File: config.mk
export PLATFORM = asap7
export DESIGN_NAME = uart_rx_flat
export DESIGN_NICKNAME = d
export VERILOG_FILES = /design/src/rtl/uart_pkg.sv /design/src/rtl/uart_rx_if.sv /design/src/rtl/uart_rx_sync.sv /design/src/rtl/uart_rx.sv /design/src/flat_wrapper.sv
export SDC_FILE = /design/constraint.sdc
export NUM_CORES = 1
export LEC_CHECK = 0
export BUFFER_PORTS_ARGS = -buffer_cell BUFx4_ASAP7_75t_R
export CAP_MARGIN = 20
export CORE_AREA = 1 1 11 11.2
export CORNER = BC
export DETAILED_ROUTE_END_ITERATION = 10
export DIE_AREA = 0 0 12 12.2
export GPL_ROUTABILITY_DRIVEN = 0
export SLEW_MARGIN = 20
export SYNTH_ARGS = -nofsm -noshare
export SYNTH_HDL_FRONTEND = slang
export SYNTH_SLANG_ARGS = --single-unit
File: constraint.sdc
# times in ps, capacitances in fF
create_clock -name i_CLK -period 360 [get_ports i_CLK]
set_clock_uncertainty 20 [all_clocks]
set_input_delay 72 -clock i_CLK [delete_from_list [all_inputs] [get_ports i_CLK]]
set_output_delay 72 -clock i_CLK [all_outputs]
set_load 1 [all_outputs]
File: src/rtl/uart_pkg.sv
// Shared constants and state encoding for the UART receiver.
package uart_pkg;

    localparam int DEFAULT_CLKS_PER_BIT = 10416;
    localparam int CNT_W                = 14;

    typedef enum logic [2:0] {
        s_IDLE   = 3'd0,
        s_START  = 3'd1,
        s_DATA   = 3'd2,
        s_PARITY = 3'd3,
        s_STOP   = 3'd4,
        s_BREAK  = 3'd5
    } rx_state_e;

endpackage

File: src/rtl/uart_rx_if.sv
// Receiver-side signal bundle: serial line in, received byte and status pulses out.
interface uart_rx_if;

    logic       i_SERIAL;
    logic [7:0] o_BYTE;
    logic       o_DV;
    logic       o_FRAME_ERR;
    logic       o_PARITY_ERR;
    logic       o_BUSY;

    modport master (
        output i_SERIAL,
        input  o_BYTE, o_DV, o_FRAME_ERR, o_PARITY_ERR, o_BUSY
    );

    modport slave (
        input  i_SERIAL,
        output o_BYTE, o_DV, o_FRAME_ERR, o_PARITY_ERR, o_BUSY
    );

endinterface

File: src/rtl/uart_rx_sync.sv
// Two-flop synchronizer for the serial line; presets to idle-high while in reset.
module uart_rx_sync (
    input  logic i_CLK,
    input  logic i_RST_N,
    input  logic d,
    output logic q
);

    logic meta;

    always_ff @(posedge i_CLK or negedge i_RST_N) begin
        if (!i_RST_N) begin
            meta <= 1'b1;
            q    <= 1'b1;
        end else begin
            meta <= d;
            q    <= meta;
        end
    end

endmodule

File: src/rtl/uart_rx.sv
// UART receiver, 8 data bits, mid-bit sampling, frame-error break handling.
// Define UART_RX_PARITY_EN for an even-parity bit after D7 (8E1); default is 8N1.
module uart_rx
    import uart_pkg::*;
#(
    parameter int CLKS_PER_BIT = DEFAULT_CLKS_PER_BIT
) (
    input  logic     i_CLK,
    input  logic     i_RST_N,
    uart_rx_if.slave rx
);

    localparam logic [CNT_W-1:0] LAST_TICK = CNT_W'(CLKS_PER_BIT - 1);
    localparam logic [CNT_W-1:0] MID_TICK  = CNT_W'((CLKS_PER_BIT - 1) / 2);

    rx_state_e        state;
    logic             rx_bit;
    logic [CNT_W-1:0] t_CLK;
    logic [2:0]       t_INDEX;
    logic [7:0]       shift_reg;
    logic [7:0]       byte_q;
    logic             dv_q;
    logic             ferr_q;
    logic [1:0]       warm_cnt;
    logic             armed;
`ifdef UART_RX_PARITY_EN
    logic             parity_bit;
    logic             perr_q;
`endif

    uart_rx_sync u_sync (
        .i_CLK   (i_CLK),
        .i_RST_N (i_RST_N),
        .d       (rx.i_SERIAL),
        .q       (rx_bit)
    );

    // The synchronizer reads high straight after reset, so the line only counts as
    // seen-idle once real pin data has flushed through; a frame caught mid-flight is skipped.
    always_ff @(posedge i_CLK or negedge i_RST_N) begin
        if (!i_RST_N) begin
            warm_cnt <= 2'd0;
            armed    <= 1'b0;
        end else begin
            if (warm_cnt != 2'd3)
                warm_cnt <= warm_cnt + 2'd1;
            if (warm_cnt == 2'd3 && rx_bit)
                armed <= 1'b1;
        end
    end

    always_ff @(posedge i_CLK or negedge i_RST_N) begin
        if (!i_RST_N) begin
            state     <= s_IDLE;
            t_CLK     <= '0;
            t_INDEX   <= 3'd0;
            shift_reg <= 8'h00;
            byte_q    <= 8'h00;
            dv_q      <= 1'b0;
            ferr_q    <= 1'b0;
`ifdef UART_RX_PARITY_EN
            parity_bit <= 1'b0;
            perr_q     <= 1'b0;
`endif
        end else begin
            dv_q   <= 1'b0;
            ferr_q <= 1'b0;
`ifdef UART_RX_PARITY_EN
            perr_q <= 1'b0;
`endif
            case (state)
                s_IDLE: begin
                    if (armed && !rx_bit) begin
                        t_CLK   <= '0;
                        t_INDEX <= 3'd0;
                        state   <= s_START;
                    end
                end
                s_START: begin
                    if (t_CLK == MID_TICK) begin
                        t_CLK <= '0;
                        state <= rx_bit ? s_IDLE : s_DATA;
                    end else begin
                        t_CLK <= t_CLK + 1'b1;
                    end
                end
                s_DATA: begin
                    if (t_CLK == LAST_TICK) begin
                        t_CLK              <= '0;
                        shift_reg[t_INDEX] <= rx_bit;
                        t_INDEX            <= t_INDEX + 3'd1;
                        if (t_INDEX == 3'd7) begin
`ifdef UART_RX_PARITY_EN
                            state <= s_PARITY;
`else
                            state <= s_STOP;
`endif
                        end
                    end else begin
                        t_CLK <= t_CLK + 1'b1;
                    end
                end
`ifdef UART_RX_PARITY_EN
                s_PARITY: begin
                    if (t_CLK == LAST_TICK) begin
                        t_CLK      <= '0;
                        parity_bit <= rx_bit;
                        state      <= s_STOP;
                    end else begin
                        t_CLK <= t_CLK + 1'b1;
                    end
                end
`endif
                s_STOP: begin
                    if (t_CLK == LAST_TICK) begin
                        t_CLK <= '0;
                        if (!rx_bit) begin
                            ferr_q <= 1'b1;
                            state  <= s_BREAK;
`ifdef UART_RX_PARITY_EN
                        end else if (parity_bit != ^shift_reg) begin
                            perr_q <= 1'b1;
                            state  <= s_IDLE;
`endif
                        end else begin
                            byte_q <= shift_reg;
                            dv_q   <= 1'b1;
                            state  <= s_IDLE;
                        end
                    end else begin
                        t_CLK <= t_CLK + 1'b1;
                    end
                end
                s_BREAK: begin
                    if (rx_bit)
                        state <= s_IDLE;
                end
                default: state <= s_IDLE;
            endcase
        end
    end

    assign rx.o_BYTE      = byte_q;
    assign rx.o_DV        = dv_q;
    assign rx.o_FRAME_ERR = ferr_q;
    assign rx.o_BUSY      = (state != s_IDLE);
`ifdef UART_RX_PARITY_EN
    assign rx.o_PARITY_ERR = perr_q;
`else
    assign rx.o_PARITY_ERR = 1'b0;
`endif

endmodule
File: src/flat_wrapper.sv
// flat-port wrapper written by rule: the top's interface ports become plain ports
module uart_rx_flat import uart_pkg::*;
#(
    parameter int CLKS_PER_BIT = DEFAULT_CLKS_PER_BIT
)
  (i_CLK, i_RST_N, rx_i_SERIAL, rx_o_BYTE, rx_o_DV, rx_o_FRAME_ERR, rx_o_PARITY_ERR, rx_o_BUSY);
  uart_rx_if rx_i ();
  input  logic i_CLK;
  input  logic i_RST_N;
  input wire logic [$bits(rx_i.i_SERIAL)-1:0] rx_i_SERIAL;
  output wire logic [$bits(rx_i.o_BYTE)-1:0] rx_o_BYTE;
  output wire logic [$bits(rx_i.o_DV)-1:0] rx_o_DV;
  output wire logic [$bits(rx_i.o_FRAME_ERR)-1:0] rx_o_FRAME_ERR;
  output wire logic [$bits(rx_i.o_PARITY_ERR)-1:0] rx_o_PARITY_ERR;
  output wire logic [$bits(rx_i.o_BUSY)-1:0] rx_o_BUSY;
  assign rx_i.i_SERIAL = rx_i_SERIAL;
  assign rx_o_BYTE = rx_i.o_BYTE;
  assign rx_o_DV = rx_i.o_DV;
  assign rx_o_FRAME_ERR = rx_i.o_FRAME_ERR;
  assign rx_o_PARITY_ERR = rx_i.o_PARITY_ERR;
  assign rx_o_BUSY = rx_i.o_BUSY;
  uart_rx #(.CLKS_PER_BIT(CLKS_PER_BIT)) u_core (.i_CLK(i_CLK), .i_RST_N(i_RST_N), .rx(rx_i));
endmodule
== Word-level counts from Yosys, hierarchy flattened ==
Cells that the tools add are included.

* $add $sub $neg: 3
* Order comparisons: 2
* Eq/ne operators: 15
* Muxes and demuxes: 25
* Reduce and logical (&&, ||, !) cells: 14

{| class="wikitable"
|+ Operators with widths
! cell !! count
|-
| $mux 14 || 3
|-
| $pmux 14 s3 || 1
|-
| $mux 3 || 9
|-
| $pmux 3 s5 || 1
|-
| $add 14x1->14 const B || 1
|-
| $eq 14x13->1 const B || 1
|-
| $eq 14x14->1 const B || 1
|-
| $ne 2x1->1 const B || 5
|-
| $eq 3x3->1 const B || 3
|-
| $bwmux 8 || 1
|-
| $mux 1 || 7
|-
| $pmux 3 s2 || 1
|-
| $reduce_and 3->1 || 2
|-
| $reduce_and 6->1 || 1
|-
| $reduce_bool 3->1 || 2
|-
| $lt 3x4->1 const B || 1
|-
| $ne 2x2->1 const B || 2
|-
| $reduce_and 2->1 || 2
|-
| $add 3x1->3 const B || 1
|-
| $demux 1 s3 || 1
|-
| $eq 3x1->1 const B || 1
|-
| $eq 3x2->1 const B || 1
|-
| $ge 3x1->1 const B || 1
|-
| $logic_and 1x1->1 || 3
|-
| 7 further kinds || 7
|}

* Bits in registers: 43
* Bits of input ports: 3
* Output and inout port bits: 12
* Logic and storage cells: 70

== Depth between registers and ports, before layout ==
Gate-level depths: netlist of run 1.

* Depth in word-level cells: 5
* Depth in mapped cells: 9
* Mapped depth without buffers: 5

== Cells and area by module ==
A second synthesis of run 1 with hierarchy kept.

* Cells, all modules: 238
* Area total of the unflattened synthesis: 33.796 µm²

{| class="wikitable"
|+ Modules (own cells, without submodules)
! module !! instances !! cells each !! area an instance (µm²)
|-
| uart_rx || 1 || 233 || 32.849
|-
| uart_rx_sync || 1 || 5 || 0.948
|}

== Worst setup path before layout of run 1 ==
Ideal clock, no wire load.

* Path kind: reg-to-reg
* Start: register u_core.t_CLK[0]
* End: register u_core.t_CLK[3]
* Data arrival time: 226.5 ps
* Required time: 334.1 ps
* Slack: 107.6 ps
* Stages on the path, launching flop included: 8
* Buffers on the path: 2
* Period minus slack after synthesis: 252.4 ps
* Path through: DFFASRHQNx1 OR4x1 OR5x1 BUFx3 OA21x2 OR3x2 BUFx6f OA211x2

* Word-level cells in the longest chain between the ends: 3
* Elaborated cells between the ends (all ways): 6
* Classes of those cells: add/sub (1); eq/ne (2); mux (3)

{| class="wikitable"
|+ RTL lines
! item !! line !! source
|-
| start: declaration || uart_rx.sv:18 || <nowiki>logic [CNT_W-1:0] t_CLK;</nowiki>
|-
| start signal: assignment || uart_rx.sv:84 || <nowiki>t_CLK <= t_CLK + 1'b1;</nowiki>
|-
| start signal: assignment || uart_rx.sv:100 || <nowiki>t_CLK <= t_CLK + 1'b1;</nowiki>
|-
| start signal: assignment || uart_rx.sv:131 || <nowiki>t_CLK <= t_CLK + 1'b1;</nowiki>
|-
| $add 14x1->14, or another cell as far along || uart_rx.sv:84, uart_rx.sv:100, uart_rx.sv:131 ||
|-
| $mux 14 (on tied branches) || uart_rx.sv:80, uart_rx.sv:88, uart_rx.sv:115 ||
|-
| $pmux 14 s3 * || uart_rx.sv:71 || <nowiki>case (state)</nowiki>
|}

Mark *: on every way between the ends. The rest lies on a longest branch, timed or not.
A chain may end at the register's enable or synchronous reset.

== Worst setup path after layout of run 1 ==
* Start: register u_core.t_CLK[0]
* End: register u_core.shift_reg[1]

* Word-level cells in the longest chain between the ends: 2

{| class="wikitable"
|+ RTL lines
! item !! line !! source
|-
| $eq 14x14->1 || uart_rx.sv:88 || <nowiki>if (t_CLK == LAST_TICK) begin</nowiki>
|-
| $reduce_and 2->1 (no source line) || n/a ||
|-
| end signal: indexed assignment || uart_rx.sv:90 || <nowiki>shift_reg[t_INDEX] <= rx_bit;</nowiki>
|-
| end: declaration || uart_rx.sv:20 || <nowiki>logic [7:0] shift_reg;</nowiki>
|}

No other way between the ends.

==> impl_metrics.yaml, run 1 <==
status:
  status: "complete, no violations"
synth:
  yosys.area_share.simple: 0.2464
  synthAdderAreaFrac: 0.003863
  synth_area_per_cell_um2: 0.1464
  seq_area_frac_synth: 0.4798
  synthXorXnorAreaFrac: 0.01416
  yosys_warnings: 1
  synth_top_area_share: 0.4798
  syn_inst: 232
  ys_top_cells_by_area: "DFFASRHQNx1 48%, OR3x1 5.7%, OAI21x1 5.5%, AND2x2 5.2%, INVx1 3.7%"
  synth_comb_area_leader: "simple AND/OR/NAND/NOR gates"
  yosysUniqueCellTypes: 33
  synth-compound-area-share: 0.1768
  synth_seq_cells: 43
  netlist_area_um2: 33.97
  synth_top_area_cell: "DFFASRHQNx1"
worst_hold_path:
  holdPathStages: 1
  hp-start: "u_core.u_sync.meta"
  min_path_type: "reg -> reg"
  min_to: "u_core.u_sync.q"
setup_path:
  reg2reg_slack_ps: 81
  endpoint_kind: "flop"
  r2r_start: "u_core.t_CLK[0]"
  cp.required_ps: 367
  critPathLaunchType: "flop"
  worstReg2RegEnd: "u_core.shift_reg[1]"
  criticalPathCategory: "reg -> reg"
  path_max_fanout: 8
  r2r_cells: 5
  critPathArrivalTime_ps: 287
floorplanning:
  std_cell_rows: 37
  die_h_um: 12.20
  dieArea_um2: 146.4
  ios: 15
  floorplan.initialDensity: 0.3422
  die_w_um: 12
  design.core.area_um2: 99.26
placement:
  placedInstanceArea_um2: 38.02
  io_buffers: 13
  dp_slack_ps: 86.25
  hpwl_um: 383.9
final_layout:
  fillerInstances: 491
  diodes: 0
  nets: 284
  syn_to_final_growth_pct: 14.21
  largest_reg_flops: 14
  finalInstanceArea_um2: 38.80
  layout-drive-gt1-share: 0.2420
  register_area_um2: 16.30
  multi_input_area_um2: 14.99
clock_network:
  clk_latency_ps: 40
  post_cts_resized: 0
  clk_pin_slew_ps: 28
  clock_sinks: 43
  htreeDepth: 2
  clock_path_buffers: 2
  post-cts-setup-buffers: 0
  cts_tree: "done"
  cts_made_buffers: 5
  hold_buffers: 0
  root_buffer: "BUFx2"
routing:
  route.m3.wl_um: 259
  viasPerCell: 6.115
  drt-m2-wl_um: 228
  routedWlPerCell_um: 1.521
  dr.pass1.iters: 2
  via_count: 2171
  dr_wl_m4_um: 40
  routed_wirelength_um: 540
  remaining_drc_errors: 0
  antenna_left: 0
  drt_iter0_markers: 36
global_routing:
  grt_overflow: 0
  grt_max_degree: 44
  grt_pass1_vias: 1940
  grtUsageTotal: 0.04677
  grt_pass1_wl_um: 908
power_and_ir_drop:
  leakage_uw: 0.01783
  ir_worst_vdd_uv: 3360
  finalPower_uw: 453.1
  cellPowerDensity_nw_per_um2: 11680
timing:
  worstMarginPinSlew_ps: 81.61
  period_share: 0.7761
  whs_ps: 11.70
  setup_tns_ps: 0
  drv_slew: 0
  setup_ws_ps: 80.59
  period_needed_ps: 279.4
  hold_viol: 0
  fmax_ghz: 3.579
  rsz0062_at_grt: "false"
  setup_viol: 0
  relSlewSlack: 0.7450
job:
  drv_cap: 0
-- per-stage QoR --
step / utilization / std cells
floorplan: - / 274
global placement: 0.3831 / 348
finish: 0.3909 / 355
CTS: 0.3909 / 355
detailed placement: 0.3831 / 348
global route: 0.3909 / 355
-- logic make-up after synthesis --
family / count (synthesis)
flip-flops: 43
XOR/XNOR: 3
AO/OA/AOI/OAI: 49
other: 2
buffers and inverters: 43
adder cells (fa/ha/maj): 1
AND/OR/NAND/NOR: 91
-- power by group --
| part | internal, uW | switching, uW | leakage, uW |
|---|---|---|---|
| clock | 50.1 | 55.9 | 0.000598 |
| combinational | 87.6 | 105 | 0.0128 |
| sequential | 130 | 24.1 | 0.00446 |
-- cell type report --
class,instances,share of cell area
Clock buffer,7,0.01992
Inverter,30,0.03420
Multi-Input combinational cell,144,0.3863
Sequential cell,43,0.4201
Tap cell,74,0.05562
Tie cell,44,0.04961
Timing Repair Buffer,13,0.03420
-- cell usage after synthesis --
master,instances
AND2x2,20
AND2x4,1
AND3x1,10
AO21x1,5
AO221x1,1
AO31x2,2
AO32x1,1
AOI21x1,10
AOI22x1,1
BUFx2,5
BUFx3,4
BUFx4f,1
BUFx6f,3
DFFASRHQNx1,43
INVx1,29
INVx2,1
MAJx2,1
NAND2x1,11
NOR2x1,5
NOR3x1,1
OA211x2,7
OA21x2,4
OA31x2,2
OAI21x1,16
OR2x2,6
OR3x1,22
OR3x2,1
OR4x1,10
OR5x1,4
TIEHIx1,1
TIELOx1,1
XNOR2x2,1
XOR2x2,2
-- critical path: stages, from the launching register on --
cell and delay [ps]:
DFFASRHQNx1 58, OR4x1 41, OR5x1 53, OR5x1 59
OAI21x1 17, AND2x2 17
-- worst max-delay path by stage --
stage	endpoint	slack, ps	start
floorplan	u_core.t_CLK[3]	108	u_core.t_CLK[0]
global route	u_core.shift_reg[7]	73	u_core.t_CLK[0]
CTS	u_core.shift_reg[1]	82	u_core.t_CLK[0]
finish	u_core.shift_reg[1]	81	u_core.t_CLK[0]
detailed placement	u_core.shift_reg[1]	86	u_core.t_CLK[0]
global placement	u_core.shift_reg[7]	88	u_core.t_CLK[0]
-- cells in the final DEF (no fill, tap or decap) --
master       count
DFFASRHQNx1     43
TIEHIx1         43
INVx1           29
OR3x1           22
AND2x2          20
OAI21x1         16
BUFx4           13
NAND2x1         11
AND3x1          10
OR4x1           10
AOI21x1         10
OA211x2          7
OR2x2            6
NOR2x1           5
AO21x1           5
BUFx2            5
OR5x1            4
OA21x2           4
OA31x2           2
XOR2x2           2
AO31x2           2
INVx2            1
AND2x4           1
MAJx2            1
OR3x2            1
AO221x1          1
AOI22x1          1
NOR3x1           1
AO32x1           1
XNOR2x2          1
TIELOx1          1
BUFx12           1
BUFx8            1
-- layer usage --
metal	global-route usage	part of all wire	up-vias
M7	0	0	-
M6	0	0	0
M5	0.01433	0.020	0
M4	0.01631	0.074	11
M3	0.08920	0.48	95
M2	0.1100	0.42	1230
M1	-	-	835
(Power assumes the default switching activity.)
==> inputs of run 2 (changes only) <==
Clock period 360 ps to 260 ps, I/O delays scaled along.
==> run 2 against run 1 <==
First-iteration DRC count increased by 67%. Maximum frequency increased by 12%. Global-route usage increased by 0.062 points. Core utilization increased by 1.3 points. Power increased by 44%. Cell count increased by 4.5%. Critical path type unchanged. Critical endpoint is now u_core.shift_reg[0]. Highest routed layer unchanged.
==> impl_metrics.yaml, run 2 (synthesis results as in run 1) <==
global_routing:
  grt_pass1_vias: 2046
  grtUsageTotal: 0.04739
  grt_max_degree: 44
  grt_pass1_wl_um: 942
  grt_overflow: 0
power_and_ir_drop:
  switching_share: 0.4132
  cellPowerDensity_nw_per_um2: 16330
  combPwrFrac: 0.475
  leakage_uw: 0.01931
  intPower_uw: 383.9
  ir_worst_vdd_uv: 4909
  p_switching_uw: 270.4
  seq_power_share: 0.302
  power_frac_clock: 0.223
timing:
  fmax_ghz: 3.993
  hold_viol: 0
  setup_ws_ps: 9.538
  drv_slew: 0
  period_share: 0.9633
  worstMarginPinSlew_ps: 80.96
  rsz0062_at_grt: "false"
  period_needed_ps: 250.5
  relSlewSlack: 0.7470
  setup_tns_ps: 0
  setup_viol: 0
floorplanning:
  ios: 15
  floorplan.initialDensity: 0.3422
  std_cell_rows: 37
  die_w_um: 12
  die_h_um: 12.20
  design.core.area_um2: 99.26
  dieArea_um2: 146.4
placement:
  hpwl_um: 397.6
  io_buffers: 13
  placedInstanceArea_um2: 39.16
  dpl.cell_count: 361
  dp_slack_ps: 14.35
clock_network:
  post_cts_resized: 0
  post-cts-setup-buffers: 0
  clk_pin_slew_ps: 30
  cts_tree: "done"
  cts_made_buffers: 5
  clock_path_buffers: 2
  root_buffer: "BUFx2"
  htreeDepth: 2
  clk_latency_ps: 41
  clock_sinks: 43
setup_path:
  criticalPathCategory: "reg -> reg"
  r2r_cells: 5
  path_max_fanout: 8
  cp.required_ps: 270
  critPathLaunchType: "flop"
  critPathArrivalTime_ps: 260
  endpoint_kind: "flop"
final_layout:
  layout-drive-gt1-share: 0.2828
  syn_to_final_growth_pct: 17.98
  final_cells: 371
  fillerInstances: 497
  mostFrequentLayoutCells: "43 x DFFASRHQNx1, 43 x TIEHIx1, 29 x INVx1, 22 x OR3x1, 20 x AND2x2"
  largest_reg_flops: 14
  diodes: 0
  fin_util: 0.4038
  finalInstanceArea_um2: 40.08
  nets: 299
status:
  status: "complete, no violations"
job:
  drv_cap: 0
routing:
  viasPerCell: 5.908
  via_count: 2192
  routedWlPerCell_um: 1.442
  routed_wirelength_um: 535
  drt_iter0_markers: 60
  antenna_left: 0
  dr.pass1.iters: 2
  remaining_drc_errors: 0
worst_hold_path:
  holdPathStages: 2
  min_path_type: "in -> reg"
[run 2: cell types whose count changed in the layout (fill, tap and decap cells not counted), sizes merged]
cell,delta
BUF,+14
INV,+2
[run 2: final timing paths]
path | startpoint | end | slack (ps)
setup / recovery | u_core.t_CLK[3] | u_core.shift_reg[0] | 10
hold / removal | rx_i_SERIAL | u_core.u_sync.meta | 3
setup reg to reg | u_core.t_CLK[3] | u_core.shift_reg[0] | 10
hold reg to reg | u_core.u_sync.meta | u_core.u_sync.q | 12
max in group asynchronous | i_RST_N | u_core.u_sync.q | 164
min in group asynchronous | i_RST_N | u_core.rx.o_BYTE[7] | 10
[run 2: metal layers]
metal | global-route usage | wire length [um] | vias up
M4 | 0.01256 | 25 | 14
M6 | 0 | 0 | 0
M5 | 0.01293 | 11 | 0
M2 | 0.1139 | 234 | 1246
M7 | 0 | 0 | -
M3 | 0.09254 | 263 | 66
M1 | - | - | 866
[run 2: metrics by stage]
stage	total power (uW)	hold WS, ps
final	654.4	3.125
after global routing	680.7	0.5014
after CTS	660.2	1.526
after detailed placement	513.7	11.47
after global placement	515.3	11.35
after floorplan	487.8	6.208
[run 2: power by group through the flow]
stage,clock (uW),combinational (uW),sequential (uW)
after floorplan,0,289,198
after global placement,0,312,203
after detailed placement,0,311,203
after CTS,150,312,198
after global routing,155,326,199
final,146,311,198
[run 2: final cells by class]
type / instances / area, um2 / area share
inverter: 30 / 1.327 / 0.03310
tie: 44 / 1.925 / 0.04802
multi-input combinational: 144 / 14.99 / 0.3740
timing repair buffer: 28 / 2.610 / 0.06511
clock inverter: 2 / 0.1750 / 0.004365
clock buffer: 6 / 0.5978 / 0.01491
tap: 74 / 2.158 / 0.05384
sequential: 43 / 16.30 / 0.4067
[run 2: worst max-delay path, cell delays in order, from the launching register on]
cell and delay (ps):
DFFASRHQNx1 53, OR4x1 31, OR5x1 43, OR5x1 56
OAI21x1 16, AND2x2 17
[run 2: timing repair]
action / CTS / global route
endpoints found under the hold margin: 4 / 0
hold buffers: 2 / 0
setup endpoints to repair: 0 / 0
